This run uses the IHP SG13G2 PDK with a modified .lib file. The gates' delay, capacitance and power values were changed, so the results differ from those of the original IHP SG13G2. The other PDK files (.lef, .gds, wire RC) are unchanged.

`config.mk`:
```
export PLATFORM = ihp-sg13g2
export DESIGN_NAME = led_pattern_gen
export DESIGN_NICKNAME = d
export VERILOG_FILES = /design/src/rtl/led_pattern_gen.sv
export SDC_FILE = /design/constraint.sdc
export NUM_CORES = 1
export LEC_CHECK = 0
export BUFFER_PORTS_ARGS = -buffer_cell sg13g2_buf_4
export CAP_MARGIN = 20
export CORE_MARGIN = 22
export CORE_UTILIZATION = 25
export DETAILED_ROUTE_END_ITERATION = 12
export LIB_FILES = /design/modified/sg13g2_stdcell_typ_1p20V_25C.lib
export PLACE_DENSITY_LB_ADDON = 0.05
export SYNTH_ARGS = -nofsm -noshare
export SYNTH_HDL_FRONTEND = slang
export SYNTH_SLANG_ARGS = --single-unit
```
`constraint.sdc`:
```
create_clock -name clk -period 3.8 [get_ports clk]
set_clock_uncertainty 0.05 [all_clocks]
set_input_delay 0.38 -clock clk [delete_from_list [all_inputs] [get_ports clk]]
set_output_delay 0.38 -clock clk [all_outputs]
set_load 0.02 [all_outputs]
```
`src/rtl/led_pattern_gen.sv`:
```
// led_pattern_gen: synchronises and debounces a 3-bit mode selector, adopts a
// new mode only on a step-tick boundary and drives NUM_LEDS outputs with one of
// eight patterns (off, blink, halves, flash, chaser, bounce, count, breathing).
//
// Output timing: state advanced (or reset by a mode change) at a tick edge
// becomes visible in the next cycle, and led is registered from the same
// next-state values, so led, mode_active and the pattern state always change
// together.
module led_pattern_gen #(
   parameter int NUM_LEDS       = 8,
   parameter int TICK_CYCLES    = 1500000,
   parameter int DEB_CYCLES     = 120000,
   parameter int PWM_BITS       = 8,
   parameter bit LED_ACTIVE_LOW = 1'b1
) (
   input  logic                clk,
   input  logic                rst,
   input  logic [2:0]          mode_in,
   output logic [NUM_LEDS-1:0] led,
   output logic                tick,
   output logic [2:0]          mode_active
);

   localparam int TW = (TICK_CYCLES > 1) ? $clog2(TICK_CYCLES) : 1;
   localparam int DW = (DEB_CYCLES > 1) ? $clog2(DEB_CYCLES) : 1;
   localparam int PW = (NUM_LEDS > 1) ? $clog2(NUM_LEDS) : 1;

   localparam logic [TW-1:0] TICK_LAST = TW'(TICK_CYCLES - 1);
   localparam logic [DW-1:0] DEB_LAST  = DW'(DEB_CYCLES - 1);
   localparam logic [PW-1:0] POS_LAST  = PW'(NUM_LEDS - 1);
   localparam logic [PW-1:0] POS_TURN  = PW'(NUM_LEDS - 2);

   // Breathing ramp: 16 levels from 0 up to full scale minus one step.
   localparam int DUTY_STEP_I = 2 ** (PWM_BITS - 4);
   localparam int DUTY_MAX_I  = (2 ** PWM_BITS) - DUTY_STEP_I;
   localparam logic [PWM_BITS-1:0] DUTY_STEP = PWM_BITS'(DUTY_STEP_I);
   localparam logic [PWM_BITS-1:0] DUTY_MAX  = PWM_BITS'(DUTY_MAX_I);

   // Builds the alternating-bit masks used by the blink pattern.
   function automatic logic [NUM_LEDS-1:0] alt_mask(input logic odd);
      logic [NUM_LEDS-1:0] m;
      m = '0;
      for (int i = 0; i < NUM_LEDS; i++) begin
         m[i] = (i[0] == odd);
      end
      return m;
   endfunction

   localparam logic [NUM_LEDS-1:0] EVEN_MASK  = alt_mask(1'b0);
   localparam logic [NUM_LEDS-1:0] ODD_MASK   = alt_mask(1'b1);
   localparam logic [NUM_LEDS-1:0] LOWER_MASK = {{(NUM_LEDS/2){1'b0}}, {(NUM_LEDS/2){1'b1}}};
   localparam logic [NUM_LEDS-1:0] UPPER_MASK = ~LOWER_MASK;
   localparam logic [NUM_LEDS-1:0] LED_OFF    = LED_ACTIVE_LOW ? {NUM_LEDS{1'b1}} : {NUM_LEDS{1'b0}};

   typedef enum logic {
      DIR_UP   = 1'b0,
      DIR_DOWN = 1'b1
   } dir_e;

   // Tick and mode-input front end.
   logic [TW-1:0]       tick_cnt_q, tick_cnt_d;
   logic [2:0]          sync1_q, sync2_q;
   logic [2:0]          cand_q, cand_d;
   logic [DW-1:0]       deb_cnt_q, deb_cnt_d;
   logic [2:0]          mode_pend_q, mode_pend_d;
   logic                tick_s;

   // Pattern state.
   logic [2:0]          mode_active_q, mode_active_d;
   logic                phase_q, phase_d;
   logic [PW-1:0]       pos_q, pos_d;
   logic [PW-1:0]       bpos_q, bpos_d;
   dir_e                bdir_q, bdir_d;
   logic [NUM_LEDS-1:0] count_q, count_d;
   logic [PWM_BITS-1:0] duty_q, duty_d;
   dir_e                ddir_q, ddir_d;
   logic [PWM_BITS-1:0] pwm_cnt_q, pwm_cnt_d;
   logic [NUM_LEDS-1:0] pat;
   logic [NUM_LEDS-1:0] led_q, led_d;

   assign tick_s      = (tick_cnt_q == TICK_LAST);
   assign tick        = tick_s;
   assign mode_active = mode_active_q;
   assign led         = led_q;

   // Tick counter wrap and debounce: a candidate must hold for DEB_CYCLES
   // before it is copied to the pending mode.
   always_comb begin
      tick_cnt_d  = tick_s ? '0 : tick_cnt_q + 1'b1;
      cand_d      = cand_q;
      deb_cnt_d   = deb_cnt_q;
      mode_pend_d = mode_pend_q;
      if (sync2_q != cand_q) begin
         cand_d    = sync2_q;
         deb_cnt_d = '0;
      end else if (deb_cnt_q == DEB_LAST) begin
         mode_pend_d = cand_q;
      end else begin
         deb_cnt_d = deb_cnt_q + 1'b1;
      end
   end

   // Pattern state: on a tick either adopt the pending mode (restarting every
   // pattern from its origin) or advance every pattern by one step.
   always_comb begin
      mode_active_d = mode_active_q;
      phase_d       = phase_q;
      pos_d         = pos_q;
      bpos_d        = bpos_q;
      bdir_d        = bdir_q;
      count_d       = count_q;
      duty_d        = duty_q;
      ddir_d        = ddir_q;
      pwm_cnt_d     = pwm_cnt_q + 1'b1;
      if (tick_s) begin
         if (mode_pend_q != mode_active_q) begin
            mode_active_d = mode_pend_q;
            phase_d       = 1'b0;
            pos_d         = '0;
            bpos_d        = '0;
            bdir_d        = DIR_UP;
            count_d       = '0;
            duty_d        = '0;
            ddir_d        = DIR_UP;
         end else begin
            phase_d = ~phase_q;
            pos_d   = (pos_q == POS_LAST) ? '0 : pos_q + 1'b1;
            count_d = count_q + 1'b1;
            // Bounce: each endpoint is shown once, then the walk turns.
            if (bdir_q == DIR_UP) begin
               if (bpos_q == POS_LAST) begin
                  bpos_d = POS_TURN;
                  bdir_d = DIR_DOWN;
               end else begin
                  bpos_d = bpos_q + 1'b1;
               end
            end else begin
               if (bpos_q == '0) begin
                  bpos_d = PW'(1);
                  bdir_d = DIR_UP;
               end else begin
                  bpos_d = bpos_q - 1'b1;
               end
            end
            // Breathing: triangle ramp that reverses at both endpoints.
            if (ddir_q == DIR_UP) begin
               if (duty_q == DUTY_MAX) begin
                  duty_d = duty_q - DUTY_STEP;
                  ddir_d = DIR_DOWN;
               end else begin
                  duty_d = duty_q + DUTY_STEP;
               end
            end else begin
               if (duty_q == '0) begin
                  duty_d = DUTY_STEP;
                  ddir_d = DIR_UP;
               end else begin
                  duty_d = duty_q - DUTY_STEP;
               end
            end
         end
      end
   end

   // Logical pattern (1 = lit) from next-state values, then output polarity.
   always_comb begin
      pat = '0;
      case (mode_active_d)
         3'd0: pat = '0;
         3'd1: pat = phase_d ? ODD_MASK : EVEN_MASK;
         3'd2: pat = phase_d ? UPPER_MASK : LOWER_MASK;
         3'd3: pat = phase_d ? {NUM_LEDS{1'b1}} : {NUM_LEDS{1'b0}};
         3'd4: pat = NUM_LEDS'(1) << pos_d;
         3'd5: pat = NUM_LEDS'(1) << bpos_d;
         3'd6: pat = count_d;
         3'd7: pat = {NUM_LEDS{(pwm_cnt_d < duty_d)}};
      endcase
      led_d = LED_ACTIVE_LOW ? ~pat : pat;
   end

   // All state registers; reset clears everything including any pending mode.
   always_ff @(posedge clk) begin
      if (rst) begin
         tick_cnt_q    <= '0;
         sync1_q       <= '0;
         sync2_q       <= '0;
         cand_q        <= '0;
         deb_cnt_q     <= '0;
         mode_pend_q   <= '0;
         mode_active_q <= '0;
         phase_q       <= 1'b0;
         pos_q         <= '0;
         bpos_q        <= '0;
         bdir_q        <= DIR_UP;
         count_q       <= '0;
         duty_q        <= '0;
         ddir_q        <= DIR_UP;
         pwm_cnt_q     <= '0;
         led_q         <= LED_OFF;
      end else begin
         tick_cnt_q    <= tick_cnt_d;
         sync1_q       <= mode_in;
         sync2_q       <= sync1_q;
         cand_q        <= cand_d;
         deb_cnt_q     <= deb_cnt_d;
         mode_pend_q   <= mode_pend_d;
         mode_active_q <= mode_active_d;
         phase_q       <= phase_d;
         pos_q         <= pos_d;
         bpos_q        <= bpos_d;
         bdir_q        <= bdir_d;
         count_q       <= count_d;
         duty_q        <= duty_d;
         ddir_q        <= ddir_d;
         pwm_cnt_q     <= pwm_cnt_d;
         led_q         <= led_d;
      end
   end

endmodule

```
`ihp-sg13g2_excerpts/config.mk`:
```
# From ihp-sg13g2/config.mk (excerpt)
# A value set with ?= is a default, which the design's own settings replace.
export DONT_USE_CELLS += \
sg13g2_lgcp_1 \
sg13g2_sighold \
sg13g2_slgcp_1 \
sg13g2_dfrbp_2
export IO_PLACER_V ?= Metal2
export IO_PLACER_H ?= Metal3
export CORE_MARGIN ?= 17.5
export PLACE_DENSITY ?= 0.65
export MIN_ROUTING_LAYER    ?= Metal2
export MAX_ROUTING_LAYER    ?= Metal5
```
`ihp-sg13g2_excerpts/tech.lef`:
```
# From ihp-sg13g2/lef/sg13g2_tech.lef (excerpt)
LAYER Metal1
  TYPE ROUTING ;
  DIRECTION HORIZONTAL ;
  PITCH 0.42 ;
  WIDTH 0.16 ;
END Metal1
LAYER Metal2
  TYPE ROUTING ;
  DIRECTION VERTICAL ;
  PITCH 0.48 ;
  WIDTH 0.20 ;
END Metal2
LAYER Metal3
  TYPE ROUTING ;
  DIRECTION HORIZONTAL ;
  PITCH 0.42 ;
  WIDTH 0.20 ;
END Metal3
LAYER Metal4
  TYPE ROUTING ;
  DIRECTION VERTICAL ;
  PITCH 0.48 ;
  WIDTH 0.20 ;
END Metal4
LAYER Metal5
  TYPE ROUTING ;
  DIRECTION HORIZONTAL ;
  PITCH 0.42 ;
  WIDTH 0.20 ;
END Metal5
# From ihp-sg13g2/lef/sg13g2_stdcell.lef (excerpt)
SITE CoreSite
  CLASS CORE ;
  SIZE 0.48 BY 3.78 ;
END CoreSite
```
`ihp-sg13g2_excerpts/setRC.tcl`:
```
# From ihp-sg13g2/setRC.tcl (excerpt)
# kohm/um and pF/um, for estimates until the routed wires are extracted.
set_layer_rc -layer Metal2 -resistance 2.53519E-03 -capacitance 1.69121E-04
set_layer_rc -layer Metal3 -resistance 1.54329E-03 -capacitance 1.82832E-04
set_layer_rc -layer Metal4 -resistance 6.31424E-04 -capacitance 1.66454E-04
set_layer_rc -layer Metal5 -resistance 6.84051E-04 -capacitance 8.57431E-05
set_wire_rc -signal -resistance 2.07259E-03 -capacitance 1.73072E-04
set_wire_rc -clock -resistance 2.48603E-03 -capacitance 1.44812E-04
```
`ihp-sg13g2_excerpts/modified/cells.lib`:
```
/* Modified .lib (not the original IHP SG13G2 values) */
/* An excerpt, not the whole library; the values are the modified ones that the flow read. Cells:
   for some kinds of gate, the type with the most instances after synthesis of the first run. It
   also covers part of the worst setup path after synthesis of the first run. Delay tables are given
   for some arcs of that path, cut to the rows and columns near its slews and loads. Of an arc's
   conditions, only those that set its delay on the path are kept. The other tables are samples, cut
   to their first index points. Other cells, attributes and tables are omitted. */
/* /design/modified/sg13g2_stdcell_typ_1p20V_25C.lib (modified) */
library (sg13g2_stdcell_typ_1p20V_25C) {
  delay_model : table_lookup;
  capacitive_load_unit (1,pf);
  leakage_power_unit : "1pW";
  time_unit : "1ns";
  voltage_unit : "1V";
  nom_voltage : 1.2;
  power_lut_template (POWER_7x7ds1) {
    variable_1 : input_transition_time;
    variable_2 : total_output_net_capacitance;
  }
  lu_table_template (TIMING_DELAY_7x7ds1) {
    variable_1 : input_net_transition;
    variable_2 : total_output_net_capacitance;
  }
  power_lut_template (passive_POWER_7x1ds1) {
    variable_1 : input_transition_time;
  }
  cell (sg13g2_a21oi_1) {
    area : 9.072;
    cell_leakage_power : 42.3565;
    pin (Y) {
      direction : "output";
      function : "!((A1*A2)+B1)";
      max_capacitance : 0.3;
      timing () {
        related_pin : "A1";
        timing_sense : negative_unate;
        timing_type : combinational;
        cell_rise (TIMING_DELAY_7x7ds1) {
          index_1 ("0.0186, 0.0966");
          index_2 ("0.001, 0.0234");
          values ( \
            "0.03659, 0.139388", \
            "0.0566653, 0.164706" \
          );
        }
      }
    }
    pin (A1) {
      direction : "input";
      capacitance : 0.00265225;
    }
    pin (A2) {
      direction : "input";
      capacitance : 0.00268355;
    }
    pin (B1) {
      direction : "input";
      capacitance : 0.0025329;
    }
  }
  cell (sg13g2_and2_1) {
    area : 9.072;
    cell_leakage_power : 50.9157;
    pin (X) {
      direction : "output";
      function : "(A*B)";
      max_capacitance : 0.3;
      timing () {
        related_pin : "B";
        timing_sense : positive_unate;
        timing_type : combinational;
        cell_rise (TIMING_DELAY_7x7ds1) {
          index_1 ("0.0186, 0.0966, 0.174");
          index_2 ("0.001, 0.0234, 0.039");
          values ( \
            "0.0439359, 0.0866183, 0.113644", \
            "0.0631048, 0.106277, 0.133337", \
            "0.0761732, 0.120088, 0.147184" \
          );
        }
      }
    }
    pin (A) {
      direction : "input";
      capacitance : 0.00269511;
    }
    pin (B) {
      direction : "input";
      capacitance : 0.00268829;
    }
  }
  cell (sg13g2_and4_1) {
    area : 14.5152;
    pin (X) {
      direction : "output";
      function : "(A*B*C*D)";
      max_capacitance : 0.3;
      timing () {
        related_pin : "D";
        timing_sense : positive_unate;
        timing_type : combinational;
        cell_rise (TIMING_DELAY_7x7ds1) {
          index_1 ("0.0186, 0.0966, 0.174, 0.3294");
          index_2 ("0.001, 0.0234, 0.039");
          values ( \
            "0.0865948, 0.137959, 0.166186", \
            "0.103924, 0.155526, 0.183674", \
            "0.116651, 0.168902, 0.197043", \
            "0.136218, 0.19015, 0.218785" \
          );
        }
      }
    }
    pin (A) {
      direction : "input";
      capacitance : 0.00251196;
    }
    pin (B) {
      direction : "input";
      capacitance : 0.00264554;
    }
    pin (C) {
      direction : "input";
      capacitance : 0.00264066;
    }
    pin (D) {
      direction : "input";
      capacitance : 0.0026491;
    }
  }
  cell (sg13g2_buf_1) {
    area : 7.2576;
    cell_leakage_power : 52.9522;
    pin (X) {
      direction : "output";
      function : "A";
      max_capacitance : 0.3;
    }
    pin (A) {
      direction : "input";
      capacitance : 0.00287451;
    }
  }
  cell (sg13g2_buf_4) {
    area : 14.5152;
    pin (X) {
      direction : "output";
      function : "A";
      max_capacitance : 1.2;
      timing () {
        related_pin : "A";
        timing_sense : positive_unate;
        timing_type : combinational;
        cell_rise (TIMING_DELAY_7x7ds1) {
          index_1 ("0.0186, 0.0966");
          index_2 ("0.001, 0.0936, 0.156");
          values ( \
            "0.0581074, 0.120107, 0.156205", \
            "0.0923008, 0.15527, 0.191181" \
          );
        }
      }
    }
    pin (A) {
      direction : "input";
      capacitance : 0.00470173;
    }
  }
  cell (sg13g2_dfrbpq_1) {
    area : 48.9888;
    cell_leakage_power : 270.573;
    pin (Q) {
      direction : "output";
      function : "IQ";
      max_capacitance : 0.3;
      timing () {
        related_pin : "CLK";
        timing_sense : non_unate;
        timing_type : rising_edge;
        cell_rise (TIMING_DELAY_7x7ds1) {
          index_1 ("0.0186, 0.0966");
          index_2 ("0.001, 0.0234");
          values ( \
            "0.139118, 0.197185", \
            "0.172556, 0.231135" \
          );
        }
      }
    }
    pin (CLK) {
      direction : "input";
      capacitance : 0.00332362;
      internal_power () {
        rise_power (passive_POWER_7x1ds1) {
          index_1 ("0.0186, 0.0966");
          values ( \
            "0.0079537, 0.00767556" \
          );
        }
      }
    }
    pin (D) {
      direction : "input";
      capacitance : 0.00170354;
    }
    pin (RESET_B) {
      direction : "input";
      capacitance : 0.00610399;
    }
    ff (IQ,IQN) {
      clear : "RESET_B'";
      clocked_on : "CLK";
      next_state : "D";
    }
  }
  cell (sg13g2_inv_1) {
    area : 5.4432;
    cell_leakage_power : 34.6518;
    pin (Y) {
      direction : "output";
      function : "!(A)";
      max_capacitance : 0.3;
      timing () {
        related_pin : "A";
        timing_sense : negative_unate;
        timing_type : combinational;
        cell_rise (TIMING_DELAY_7x7ds1) {
          index_1 ("0.0186, 0.0966");
          index_2 ("0.001, 0.0234");
          values ( \
            "0.0228268, 0.0942356", \
            "0.0442151, 0.141391" \
          );
        }
      }
    }
    pin (A) {
      direction : "input";
      capacitance : 0.00289612;
    }
  }
  cell (sg13g2_mux2_1) {
    area : 18.144;
    cell_leakage_power : 120.706;
    pin (X) {
      direction : "output";
      function : "(!S*A0)+(S*A1)";
      max_capacitance : 0.3;
      timing () {
        related_pin : "A0";
        timing_sense : positive_unate;
        timing_type : combinational;
        cell_rise (TIMING_DELAY_7x7ds1) {
          index_1 ("0.0186, 0.0966");
          index_2 ("0.001, 0.0234, 0.039");
          values ( \
            "0.0575442, 0.108982, 0.141314", \
            "0.0834113, 0.135091, 0.167494" \
          );
        }
      }
    }
    pin (A0) {
      direction : "input";
      capacitance : 0.00361472;
    }
    pin (A1) {
      direction : "input";
      capacitance : 0.00374999;
    }
    pin (S) {
      direction : "input";
      capacitance : 0.0065654;
    }
  }
  cell (sg13g2_nand2_1) {
    area : 7.2576;
    cell_leakage_power : 30.8733;
    pin (Y) {
      direction : "output";
      function : "!(A*B)";
      max_capacitance : 0.3;
    }
    pin (A) {
      direction : "input";
      capacitance : 0.00282821;
    }
    pin (B) {
      direction : "input";
      capacitance : 0.00291856;
    }
  }
  cell (sg13g2_nand3_1) {
    area : 9.072;
    pin (Y) {
      direction : "output";
      function : "!(A*B*C)";
      max_capacitance : 0.3;
      timing () {
        related_pin : "C";
        timing_sense : negative_unate;
        timing_type : combinational;
        cell_fall (TIMING_DELAY_7x7ds1) {
          index_1 ("0.0186, 0.0966");
          index_2 ("0.001, 0.0234");
          values ( \
            "0.0348622, 0.117433", \
            "0.0505647, 0.136495" \
          );
        }
      }
    }
    pin (A) {
      direction : "input";
      capacitance : 0.00282217;
    }
    pin (B) {
      direction : "input";
      capacitance : 0.0029493;
    }
    pin (C) {
      direction : "input";
      capacitance : 0.00291959;
    }
  }
  cell (sg13g2_nor2_1) {
    area : 7.2576;
    cell_leakage_power : 41.4618;
    pin (Y) {
      direction : "output";
      function : "!(A+B)";
      max_capacitance : 0.3;
      timing () {
        related_pin : "B";
        timing_sense : negative_unate;
        timing_type : combinational;
        cell_rise (TIMING_DELAY_7x7ds1) {
          index_1 ("0.0186, 0.0966");
          index_2 ("0.001, 0.0234, 0.039");
          values ( \
            "0.0322538, 0.152774, 0.234759", \
            "0.0530697, 0.184901, 0.266977" \
          );
        }
      }
      internal_power () {
        related_pin : "B";
        rise_power (POWER_7x7ds1) {
          index_1 ("0.0186, 0.0966, 0.174");
          index_2 ("0.001, 0.0234, 0.039");
          values ( \
            "0.00186792, 0.00221729, 0.00221939", \
            "0.00179816, 0.00200548, 0.00203518", \
            "0.00192702, 0.00198698, 0.00200291" \
          );
        }
      }
    }
    pin (A) {
      direction : "input";
      capacitance : 0.00410492;
    }
    pin (B) {
      direction : "input";
      capacitance : 0.00394073;
    }
  }
  cell (sg13g2_o21ai_1) {
    area : 9.072;
    cell_leakage_power : 56.988;
    pin (Y) {
      direction : "output";
      function : "!((A1+A2)*B1)";
      max_capacitance : 0.3;
      timing () {
        related_pin : "A1";
        timing_sense : negative_unate;
        timing_type : combinational;
        cell_rise (TIMING_DELAY_7x7ds1) {
          index_1 ("0.0186, 0.0966");
          index_2 ("0.001, 0.0234");
          values ( \
            "0.0594889, 0.199028", \
            "0.08486, 0.227868" \
          );
        }
      }
    }
    pin (A1) {
      direction : "input";
      capacitance : 0.00364127;
    }
    pin (A2) {
      direction : "input";
      capacitance : 0.00360785;
    }
    pin (B1) {
      direction : "input";
      capacitance : 0.0034664;
    }
  }
  cell (sg13g2_or2_1) {
    area : 9.072;
    cell_leakage_power : 44.809;
    pin (X) {
      direction : "output";
      function : "(A+B)";
      max_capacitance : 0.3;
      timing () {
        related_pin : "A";
        timing_sense : positive_unate;
        timing_type : combinational;
        cell_rise (TIMING_DELAY_7x7ds1) {
          index_1 ("0.0186, 0.0966");
          index_2 ("0.001, 0.0234, 0.039");
          values ( \
            "0.0428387, 0.0929792, 0.125988", \
            "0.0710831, 0.121621, 0.154671" \
          );
        }
      }
    }
    pin (A) {
      direction : "input";
      capacitance : 0.00330813;
    }
    pin (B) {
      direction : "input";
      capacitance : 0.00307814;
    }
  }
  cell (sg13g2_tiehi) {
    area : 7.2576;
    cell_leakage_power : 22.0651;
    pin (L_HI) {
      direction : "output";
      function : "1";
    }
  }
  cell (sg13g2_xnor2_1) {
    area : 14.5152;
    cell_leakage_power : 91.5405;
    pin (Y) {
      direction : "output";
      function : "!(A^B)";
      max_capacitance : 0.3;
      internal_power () {
        related_pin : "B";
        rise_power (POWER_7x7ds1) {
          index_1 ("0.0186, 0.0966");
          index_2 ("0.001, 0.0234");
          values ( \
            "0.0108183, 0.0107734", \
            "0.0103598, 0.0105742" \
          );
        }
      }
    }
    pin (A) {
      direction : "input";
      capacitance : 0.00742076;
    }
    pin (B) {
      direction : "input";
      capacitance : 0.00671657;
    }
  }
  cell (sg13g2_xor2_1) {
    area : 14.5152;
    pin (X) {
      direction : "output";
      function : "(A^B)";
      max_capacitance : 0.3;
      timing () {
        related_pin : "B";
        timing_sense : positive_unate;
        timing_type : combinational;
        when : "!A";
        cell_fall (TIMING_DELAY_7x7ds1) {
          index_1 ("0.0186, 0.0966");
          index_2 ("0.001, 0.0234, 0.039");
          values ( \
            "0.0720584, 0.12627, 0.15759", \
            "0.0998384, 0.155335, 0.186923" \
          );
        }
      }
    }
    pin (A) {
      direction : "input";
      capacitance : 0.00758376;
    }
    pin (B) {
      direction : "input";
      capacitance : 0.00677901;
    }
  }
}
```
# results with the modified .lib
=== The excerpt's cells in the synthesized netlist of the first run ===
{| class="wikitable"
|+ Cells by type
! cell type !! count !! area (um2)
|-
| dfrbpq_1 || 94 || 4604.9
|-
| nor2_1 || 83 || 602.4
|-
| nand2_1 || 58 || 420.9
|-
| a21oi_1 || 39 || 353.8
|-
| o21ai_1 || 32 || 290.3
|-
| xnor2_1 || 31 || 450.0
|-
| xor2_1 || 27 || 391.9
|-
| and2_1 || 24 || 217.7
|-
| buf_1 || 22 || 159.7
|-
| inv_1 || 22 || 119.8
|-
| nand3_1 || 21 || 190.5
|-
| and4_1 || 8 || 116.1
|-
| mux2_1 || 7 || 127.0
|-
| buf_4 || 5 || 72.6
|-
| or2_1 || 4 || 36.3
|-
| tiehi || 1 || 7.3
|-
| types not in the excerpt (16) || 115 || 1266.0
|-
| total || 593 || 9427.2
|}

=== Cell delays on the worst setup path before layout of the first run ===
OpenSTA, ideal clock, no wires.

* Path kind: flip-flop to flip-flop
* Launch clock arrival: 0.0000 ns

{| class="wikitable"
|+ Arcs
! cell type !! arc !! edges !! input slew (ns) !! output load (pF) !! arc delay (ns) !! arrival at the output (ns)
|-
| dfrbpq_1 || CLK -> Q || rise -> rise || 0.0000 || 0.0198 || 0.1797 || 0.1797
|-
| and4_1 || A -> X || rise -> rise || 0.0793 || 0.0029 || 0.0895 || 0.2691
|-
| buf_1 || A -> X || rise -> rise || 0.0242 || 0.0152 || 0.0769 || 0.3461
|-
| and2_1 || B -> X || rise -> rise || 0.0585 || 0.0049 || 0.0612 || 0.4073
|-
| buf_4 || A -> X || rise -> rise || 0.0218 || 0.0323 || 0.0805 || 0.4878
|-
| and4_1 || D -> X || rise -> rise || 0.0401 || 0.0029 || 0.0958 || 0.5835
|-
| buf_1 || A -> X || rise -> rise || 0.0241 || 0.0186 || 0.0849 || 0.6685
|-
| and4_1 || D -> X || rise -> rise || 0.0694 || 0.0128 || 0.1250 || 0.7935
|-
| nand3_1 || C -> Y || rise -> fall || 0.0474 || 0.0144 || 0.0907 || 0.8842
|-
| nor2_1 || B -> Y || fall -> rise || 0.0880 || 0.0155 || 0.1354 || 1.0196
|-
| and4_1 || D -> X || rise -> rise || 0.1370 || 0.0098 || 0.1309 || 1.1506
|-
| nand2_1 || B -> Y || rise -> fall || 0.0404 || 0.0067 || 0.0405 || 1.1911
|-
| xor2_1 || B -> X || fall -> fall || 0.0343 || 0.0038 || 0.0846 || 1.2756
|-
| nor2_1 || B -> Y || fall -> rise || 0.0412 || 0.0017 || 0.0421 || 1.3177
|}

* Arrival time: 1.3177 ns
* Required time: 3.6414 ns
* Slack: 2.3237 ns

# results with the modified .lib
==> results.cfg, run 1 <==
[global_routing]
grt_max_degree = 17
grt_pass1_wl_mm = 27.6
grt_usage_pct = 4.19
grt_overflow = 0
grt_pass1_vias = 4405
antenna_found_initial = 0

[synthesis]
synth_area_leaders = dfrbpq_1 49%, nor2_1 6.4%, xnor2_1 4.8%, nand2_1 4.5%, xor2_1 4.2%
synth_ff_type = dfrbpq_1
mappedNetlistArea_um2 = 9430
ys_ff_latch = 94
synthCells = 593
yosys.area.top_type_share_pct = 48.8
ys_seq_area_share_pct = 48.8
avgSynthCellArea_um2 = 15.9
ys_warn_count = 1
yosysTopAreaCell = dfrbpq_1
synth_cell_type_count = 32

[floorplanning]
dieArea_um2 = 56700
row_count = 51
ios = 17
start_util_pct = 25.2
core_um2 = 37400
die-height_um = 238
die_w_um = 238
tapCellCount = 0

[final_layout]
fill_cells = 2531
drive_gt1_share_pct = 5.75
final_cell_mix = 94 x dfrbpq_1, 94 x tiehi, 83 x nor2_1
antenna_cells = 0
fin_nets = 718
area_growth_pct = 16.7

[cts]
hold_buffers = 0
clk_latency_ns = 0.28
cts_sinks = 94
cts_resized = 0
cts_buffers = 17
htreeDepth = 4
post-cts-setup-buffers = 0
clock_path_buffers = 2
root_buffer = buf_8
cts_tree = built
clkTransAtPathRegs_ns = 0.03

[sta]
min_period_over_period_pct = 50.0
setup_ws_ns = 1.90
clock.fmax_ghz = 0.526
drv_fanout = 1
slew_headroom_pct = 79.0
min_period_ns = 1.90
finalSetupTns_ns = 0
hold_violations = 0
setup_viol = 0
slew_violations = 0
rsz0062_at_grt = false
worstMarginPinSlew_ns = 0.526

[pwr]
p_leak_nw = 653
power.density_nw_per_um2 = 186
p_total_mw = 2.05
irDropWorstVdd_mv = 1.00

[worst_hold_path]
holdCritPathClass = flip-flop to flip-flop
hold_path_startpoint = duty_q[3]
holdPathEnd = duty_q[3]
whs_path_depth = 1

[drt]
num_vias = 4080
wl_mm = 16.6
drt-vias-per-instance = 5.72
postRouteAntennaNets = 0
drtIter0Drc = 125
firstDrtPassIters = 4
wl_per_cell_um = 23.3
drcViolationCount = 0

[critical_path]
crit_start = tick_cnt_q[16]
r2r_end = led[3]
r2r_start = tick_cnt_q[16]
endpoint_kind = flip-flop
critPathRequiredTime_ns = 3.91
start_kind = flip-flop
reg2reg_depth = 12
critPathMaxFanout = 8
cp.arrival_ns = 2.02
r2r_slack_ns = 1.90
crit_type = flip-flop to flip-flop

[place]
hpwl_mm = 12.8
place_congestion = 0.484
port_buffers = 16
dp_slack_ns = 1.89

[run_status]
violations = fanout limit
outcome = finished, violations left

[flow_run]
cap_viol_max_count = 0
final cells by class:
| class | count | area [µm²] | area share, % |
|---|---|---|---|
| multi-input combinational | 447 | 4450 | 40.4 |
| timing repair buffer | 37 | 385 | 3.50 |
| tie | 94 | 682 | 6.20 |
| clock buffer | 19 | 767 | 6.97 |
| sequential | 94 | 4600 | 41.8 |
| inverter | 22 | 120 | 1.09 |
cell usage after synthesis, drive strengths merged, types with 4 or more instances:
library cell and instances:
nand3b 6, a21oi 39, and3 7, o21ai 32, xor2 27, and2 24, nor4 8, a21o 6
a22oi 11, nor2 83, nor2b 20, xnor2 31, dfrbpq 94, and4 8, nand2b 14, nor3 10
nand4 19, mux2 7, a221oi 4, nand2 60, inv 22, nand3 21, buf 29, or2 4
per-stage QoR:
step,instance area [µm²],hold slack (ns),utilization (%),std cells
global route,11000,0.155,29.4,713
CTS,11000,0.165,29.4,713
detailed placement,10200,0.181,27.4,694
finish,11000,0.184,29.4,713
floorplan,10100,0.169,-,686
global placement,10200,0.182,27.4,694
power breakdown:
part / switching [mW] / internal (mW)
Combinational: 0.0378 / 0.0171
Clock: 0.363 / 0.653
Sequential: 0.00970 / 0.969
state kept, by name (all words and copies together) (netlist names):
signal and flops:
bpos_q 3, ddir_q 1, tick_cnt_q 21, pwm_cnt_q 8
sync1_q 3, sync2_q 3, duty_q 8, deb_cnt_q 17
mode_pend_q 3, pos_q 3, mode_active 3, phase_q 1
bdir_q 1, led 8, count_q 8, cand_q 3
worst max-delay path: stages, from the launching register on:
cell      delay (ns)
dfrbpq_1        0.19
or4_1           0.20
nor3_1          0.23
nand3_1         0.24
buf_1           0.17
buf_1           0.12
buf_1           0.11
nor3_1          0.12
mux2_1          0.13
and2_1          0.06
a22oi_1         0.06
a21oi_1         0.07
o21ai_1         0.05
worst max path at each step:
stage                                 to
after detailed placement          led[3]
after global routing              led[4]
after floorplan           tick_cnt_q[20]
final                             led[3]
after global placement            led[3]
after CTS                         led[4]
cells by family (layout without fill, tap and decap cells):
family                    after synthesis  count (layout)  synth area share, %
AOI/OAI and AO/OA                      92              92                 9.52
buffers and inverters                  51              78                 3.93
and+or+nand+nor                       290             290                 27.3
muxes                                   7               7                 1.35
DFF                                    94              94                 48.8
xor gates and xnor gates               58              58                 8.93
other                                   1              94               0.0770
routing by layer:
metal	vias up	share of wire (%)	track usage (%)	routed length, µm
Metal5	-	0	0	0
Metal2	1825	54	10.2	8960
Metal3	32	45	6.93	7540
Metal4	0	0.84	0	139
Metal1	2223	-	-	-
(Power assumes the default switching activity.)
==> run 2, diff against run 1 <==
==> constraint.sdc (replaced) <==
create_clock -name clk -period 1.65 [get_ports clk]
set_clock_uncertainty 0.05 [all_clocks]
set_input_delay 0.165 -clock clk [delete_from_list [all_inputs] [get_ports clk]]
set_output_delay 0.165 -clock clk [all_outputs]
set_load 0.02 [all_outputs]
# results with the modified .lib
==> run 2 against run 1 <==
Setup slack got worse by 1.8 ns; highest routed layer unchanged; largest power group unchanged; first-iteration DRC count increased by 13%; flip-flop and latch count unchanged; clock power up 130%; the run still ends with fanout limit unresolved; die area unchanged; sequential share of layout area is 1.5 points lower; global-route usage about the same; hold slack got worse by 0.0034 ns; routed wire length up 4.1%; power rose by 130%; maximum frequency increased by 22%; count of clock-buffer cells in the layout did not move.
==> results.cfg, run 2 (same netlist as run 1, synthesis figures left out) <==
[cts]
cts_buffers = 17
htreeDepth = 4
clk_latency_ns = 0.27
clock_path_buffers = 2
cts_tree = built
cts_sinks = 94
clkTransAtPathRegs_ns = 0.03
root_buffer = buf_8

[drt]
drcViolationCount = 0
wl_per_cell_um = 23.0
drtIter0Drc = 141
firstDrtPassIters = 4
drt-vias-per-instance = 5.59
wl_mm = 17.3
num_vias = 4217
postRouteAntennaNets = 0

[pwr]
switching_share_pct = 19.9
p_leak_nw = 645
p_seq_share_pct = 47.7
irDropWorstVdd_mv = 3.80
p_sw_mw = 0.941
intPower_mw = 3.78
combPwrFrac_pct = 2.8
p_clk_share_pct = 49.5
p_total_mw = 4.72
power.density_nw_per_um2 = 414

[critical_path]
cp_cell_sequence = or2_1 > nor4_2 > buf_2 > nand4_1 > a22oi_1 > nor2_2 > nor2_2 > o21ai_1 > nor3_2 > nand2_2 > o21ai_1
crit_family = simple AND/OR/NAND/NOR gates
cp_slowest_cell = nor4_2
r2r_start = tick_cnt_q[19]
endpoint = led[3]
critPathRequiredTime_ns = 1.75
start_kind = flip-flop
cp.arrival_ns = 1.66
crit_buf_inv = 1
r2r_slack_ns = 0.09
critPathMaxFanout = 7
crit_cells = 11
reg2reg_depth = 11
r2r_end = led[3]
crit_type = flip-flop to flip-flop
endpoint_kind = flip-flop
critPathMaxStageDelay_ns = 0.18
crit_start = tick_cnt_q[19]

[place]
hpwl_mm = 13.4
port_buffers = 16
place_congestion = 0.488
place_area_um2 = 10500

[sta]
setup_viol = 0
min_period_ns = 1.56
drv_fanout = 1
rsz0062_at_grt = true
slew_headroom_pct = 85.8
whs_ns = 0.180
hold_violations = 0
worstMarginPinSlew_ns = 0.356
min_period_over_period_pct = 94.3
clock.fmax_ghz = 0.643
slew_violations = 0
finalSetupTns_ns = 0

[global_routing]
grt_pass1_wl_mm = 27.7
grt_pass1_vias = 4425
grt_overflow = 0
antenna_found_initial = 0
grt_usage_pct = 4.24
grt_max_degree = 17

[floorplanning]
dieArea_um2 = 56700
tapCellCount = 0
row_count = 51
die-height_um = 238
die_w_um = 238
start_util_pct = 25.2
core_um2 = 37400
ios = 17

[final_layout]
largest_reg_flops = 21
area_growth_pct = 21.1
final_cell_mix = 94 x tiehi, 92 x dfrbpq_1, 78 x nor2_1
fin_area_um2 = 11400
antenna_cells = 0
reg_top3 = tick_cnt_q (21), deb_cnt_q (17)
drive_gt1_share_pct = 8.48
max_flop_register = tick_cnt_q
fin_nets = 760
final_common_cell = tiehi

[worst_hold_path]
holdCritPathClass = flip-flop to flip-flop
whs_path_depth = 1

[flow_run]
cap_viol_max_count = 0

[run_status]
outcome = finished, violations left
violations = fanout limit
==> run 2: cell types whose count changed in the layout (fill, tap and decap cells not counted), moves of 4 or more <==
cell | previous run | this run
nor2_2 | 0 | 5
nor2_1 | 83 | 78
buf_2 | 2 | 11
dlygate4sd3_1 | 0 | 4
buf_1 | 21 | 50
==> run 2: worst min-delay path by stage <==
stage               start         end  slack (ns)
2_1_floorplan   duty_q[3]   duty_q[3]        0.17
3_3_place_gp   sync1_q[0]  sync2_q[0]        0.18
3_5_place_dp   sync1_q[1]  sync2_q[1]        0.17
4_1_cts        sync1_q[1]  sync2_q[1]        0.18
5_1_grt        sync1_q[2]  sync2_q[2]        0.19
6_report       sync1_q[1]  sync2_q[1]        0.18
==> run 2: layer usage <==
layer | global-route usage, % | wire length, µm | up-vias
Metal4 | 0.107 | 223 | 0
Metal2 | 10.2 | 9310 | 1870
Metal5 | 0 | 0 | -
Metal3 | 7.00 | 7800 | 39
Metal1 | - | - | 2308
==> run 2: per-stage QoR <==
stage / worst slack, ns / cells / utilization (%)
finish: 0.0942 / 755 / 30.5
global route: -0.0545 / 755 / 30.5
CTS: 0.0148 / 746 / 30.2
detailed placement: 0.0318 / 723 / 28.0
global placement: 0.0547 / 723 / 28.0
floorplan: 0.174 / 686 / -
==> run 2: final cells by class <==
type,count,area [µm²]
Multi-Input combinational cell,447,4500
Sequential cell,94,4610
Timing Repair Buffer,79,742
Fill cell,2524,26000
Clock buffer,19,767
Inverter,22,120
Tie cell,94,682
==> run 2: power groups by stage <==
stage,sequential (mW),clock [mW],combinational (mW)
4_1_cts,2.25,2.43,0.133
2_1_floorplan,2.26,0,0.0999
5_1_grt,2.25,2.51,0.152
3_5_place_dp,2.27,0,0.126
3_3_place_gp,2.27,0,0.126
6_report,2.25,2.34,0.132
==> run 2: repair_timing <==
item,CTS,global route
hold endpoints to repair,4,0
hold buffers,4,0
setup buffers,0,9
endpoints found under the setup margin,0,8
resized for setup,0,18
==> run 3, diff against run 2 <==
--- a/config.mk
+++ b/config.mk
@@ -5,8 +5,10 @@
 export SDC_FILE = /design/constraint.sdc
 export NUM_CORES = 1
 export LEC_CHECK = 0
+export ABC_AREA = 1
 export BUFFER_PORTS_ARGS = -buffer_cell sg13g2_buf_4
 export CAP_MARGIN = 20
+export CORE_ASPECT_RATIO = 2
 export CORE_MARGIN = 22
 export CORE_UTILIZATION = 25
 export DETAILED_ROUTE_END_ITERATION = 12
# results with the modified .lib
==> run 3 against run 2 <==
The run still ends with fanout limit unresolved; non-clock buffer count shrank 42; die area up 2.1%; cell area shrank 1.7%; routed wire length increased by 11%; first-iteration DRC count rose by 38%; via count is 3.9% higher; critical path depth rose by 3; sequential share of layout area is 0.68 points higher; register-to-register slack better by 0.097 ns; final cell count increased by 12%; synthesized area up 0.38%; synthesized cell count grew 20%.
==> results.cfg, run 3 <==
[floorplanning]
tapCellCount = 0
start_util_pct = 25.3
die_w_um = 182
row_count = 72
die-height_um = 319
ios = 17
dieArea_um2 = 58000
core_um2 = 37400

[critical_path]
endpoint_kind = flip-flop
crit_buf_inv = 4
crit_type = flip-flop to flip-flop
crit_family = simple AND/OR/NAND/NOR gates
cp.arrival_ns = 1.58
cp_cell_sequence = inv_1 > nand4_1 > nor2_1 > nand3_1 > buf_1 > nand2_1 > nand2_2 > inv_2 > nand3_1 > inv_2 > nand4_1 > nand2_1 > nand3b_1 > nand2_1
critPathMaxStageDelay_ns = 0.18
cp_common_cell = nand2_1
critPathRequiredTime_ns = 1.77
start_kind = flip-flop
cp_slowest_cell = dfrbpq_1
critPathMaxFanout = 8

[synthesis]
synthCells = 709
yosysMostFrequentCell = nand2_1
netlist_top_cells_count = 191 x nand2_1, 143 x inv_1, 94 x dfrbpq_1, 71 x nand3_1, 40 x nand2b_1
ys_ff_latch = 94
avgSynthCellArea_um2 = 13.3
synth_ff_type = dfrbpq_1
ys_seq_area_share_pct = 48.7
mappedNetlistArea_um2 = 9460
ys_warn_count = 1
synth_area_leaders = dfrbpq_1 49%, nand2_1 15%, inv_1 8.2%, nand3_1 6.8%, nand2b_1 3.8%
synth_cell_type_count = 31
yosysTopAreaCell = dfrbpq_1
yosys.area.top_type_share_pct = 48.7

[sta]
slew_headroom_pct = 89.9
min_period_over_period_pct = 88.4
rsz0062_at_grt = false
setup_ws_ns = 0.192
setup_viol = 0
clock.fmax_ghz = 0.686
min_period_ns = 1.46
worstMarginPinSlew_ns = 0.252
hold_violations = 0
drv_fanout = 1
finalSetupTns_ns = 0
slew_violations = 0

[cts]
clock_path_buffers = 2
cts_sinks = 94
clkTransAtPathRegs_ns = 0.02
cts_tree = built
root_buffer = buf_8
clk_latency_ns = 0.27
cts_buffers = 17
htreeDepth = 4

[drt]
drcViolationCount = 0
firstDrtPassIters = 4
metal3WireLength_mm = 6.16
wl_metal2_mm = 12.5
drt-vias-per-instance = 5.18
wl_metal4_um = 653
postRouteAntennaNets = 0
drtIter0Drc = 195
wl_mm = 19.3
wl_per_cell_um = 22.8
num_vias = 4381

[place]
dp_slack_ns = 0.117
hpwl_mm = 15.9
place_congestion = 0.482
port_buffers = 16

[run_status]
outcome = finished, violations left
violations = fanout limit

[final_layout]
fin_nets = 851
drive_gt1_share_pct = 7.33
final_common_cell = nand2_1
antenna_cells = 0
max_flop_register = tick_cnt_q
area_growth_pct = 18.5
largest_reg_flops = 21
reg_top3 = tick_cnt_q (21), deb_cnt_q (17)
finish.utilization_pct = 30.0
final_cell_mix = 191 x nand2_1, 142 x inv_1, 94 x dfrbpq_1, 94 x tiehi, 71 x nand3_1
fill_cells = 2560

[global_routing]
grt_max_degree = 17
grt_overflow = 0
grt_pass1_wl_mm = 30.4
grt_pass1_vias = 4425
antenna_found_initial = 0
grt_usage_pct = 4.76

[flow_run]
cap_viol_max_count = 0

[pwr]
p_leak_nw = 647
irDropWorstVdd_mv = 5.53
p_total_mw = 4.68
power.density_nw_per_um2 = 417

[worst_hold_path]
holdCritPathClass = flip-flop to flip-flop
## run 3: changes by cell type in the layout (fill, tap and decap cells not counted), moves of 24 or more
cell      delta
buf_1       -35
nand2b_1    +26
nand2_1    +134
nand3_1     +50
xor2_1      -24
nor2_1      -48
inv_1      +120
o21ai_1     -25
## run 3: power by group
part	internal [mW]	switching (mW)
registers	2.22	0.00985
clock network	1.50	0.836
logic	0.0333	0.0769
total	3.76	0.922
## run 3: layer usage
metal	track usage (%)	vias to the layer above	share of wire, %
Metal2	14.6	1874	65
Metal5	0	-	0
Metal1	-	2444	-
Metal4	0	0	3.4
Metal3	5.51	63	32
## run 3: timing repair
item                                    CTS  global route
endpoints found under the setup margin    0             8
endpoints found under the hold margin     5             0
gates resized for setup                   0             1
setup buffers                             0             0
hold buffers                              4             0
## run 3: worst paths after layout
check                               startpoint    endpoint  slack, ns  cells past startpoint
worst min-delay path                sync1_q[0]  sync2_q[0]       0.17                      2
worst min register to register      sync1_q[0]  sync2_q[0]       0.17                      2
worst max register to register  tick_cnt_q[12]      led[6]       0.19                     14
worst max-delay path            tick_cnt_q[12]      led[6]       0.19                     14
## run 3: layout make-up
cell class	count	area, µm²	share of cell area [%]
flip-flops and latches	94	4600	41.0
inverters	153	864	7.70
clock buffers	19	767	6.84
multi-input cells	449	3870	34.5
repair buffers	37	430	3.83
tie cells	94	682	6.08
## run 3: worst reg2reg max path, stage delays in order (launching register included)
cell and delay, ns:
dfrbpq_1 0.18, inv_1 0.07, nand4_1 0.10, nor2_1 0.12, nand3_1 0.14, buf_1 0.15
nand2_1 0.04, nand2_2 0.07, inv_2 0.08, nand3_1 0.07, inv_2 0.09, nand4_1 0.09
nand2_1 0.04, nand3b_1 0.04, nand2_1 0.03
## run 3: cell families after synthesis
kind of cell,share of synthesized area (%)
XOR/XNOR,1.69
AO/OA/AOI/OAI,4.06
buffers and inverters,10.4
AND/OR/NAND/NOR,35.1
other,0.0767
flip-flops,48.7
## run 3: metrics by stage
stage	hold slack, ns	area, µm²	std cells
after floorplan	0.158	10100	802
after global placement	0.161	10400	823
after detailed placement	0.160	10400	823
after CTS	0.166	11200	846
after global routing	0.174	11200	846
final	0.167	11200	846
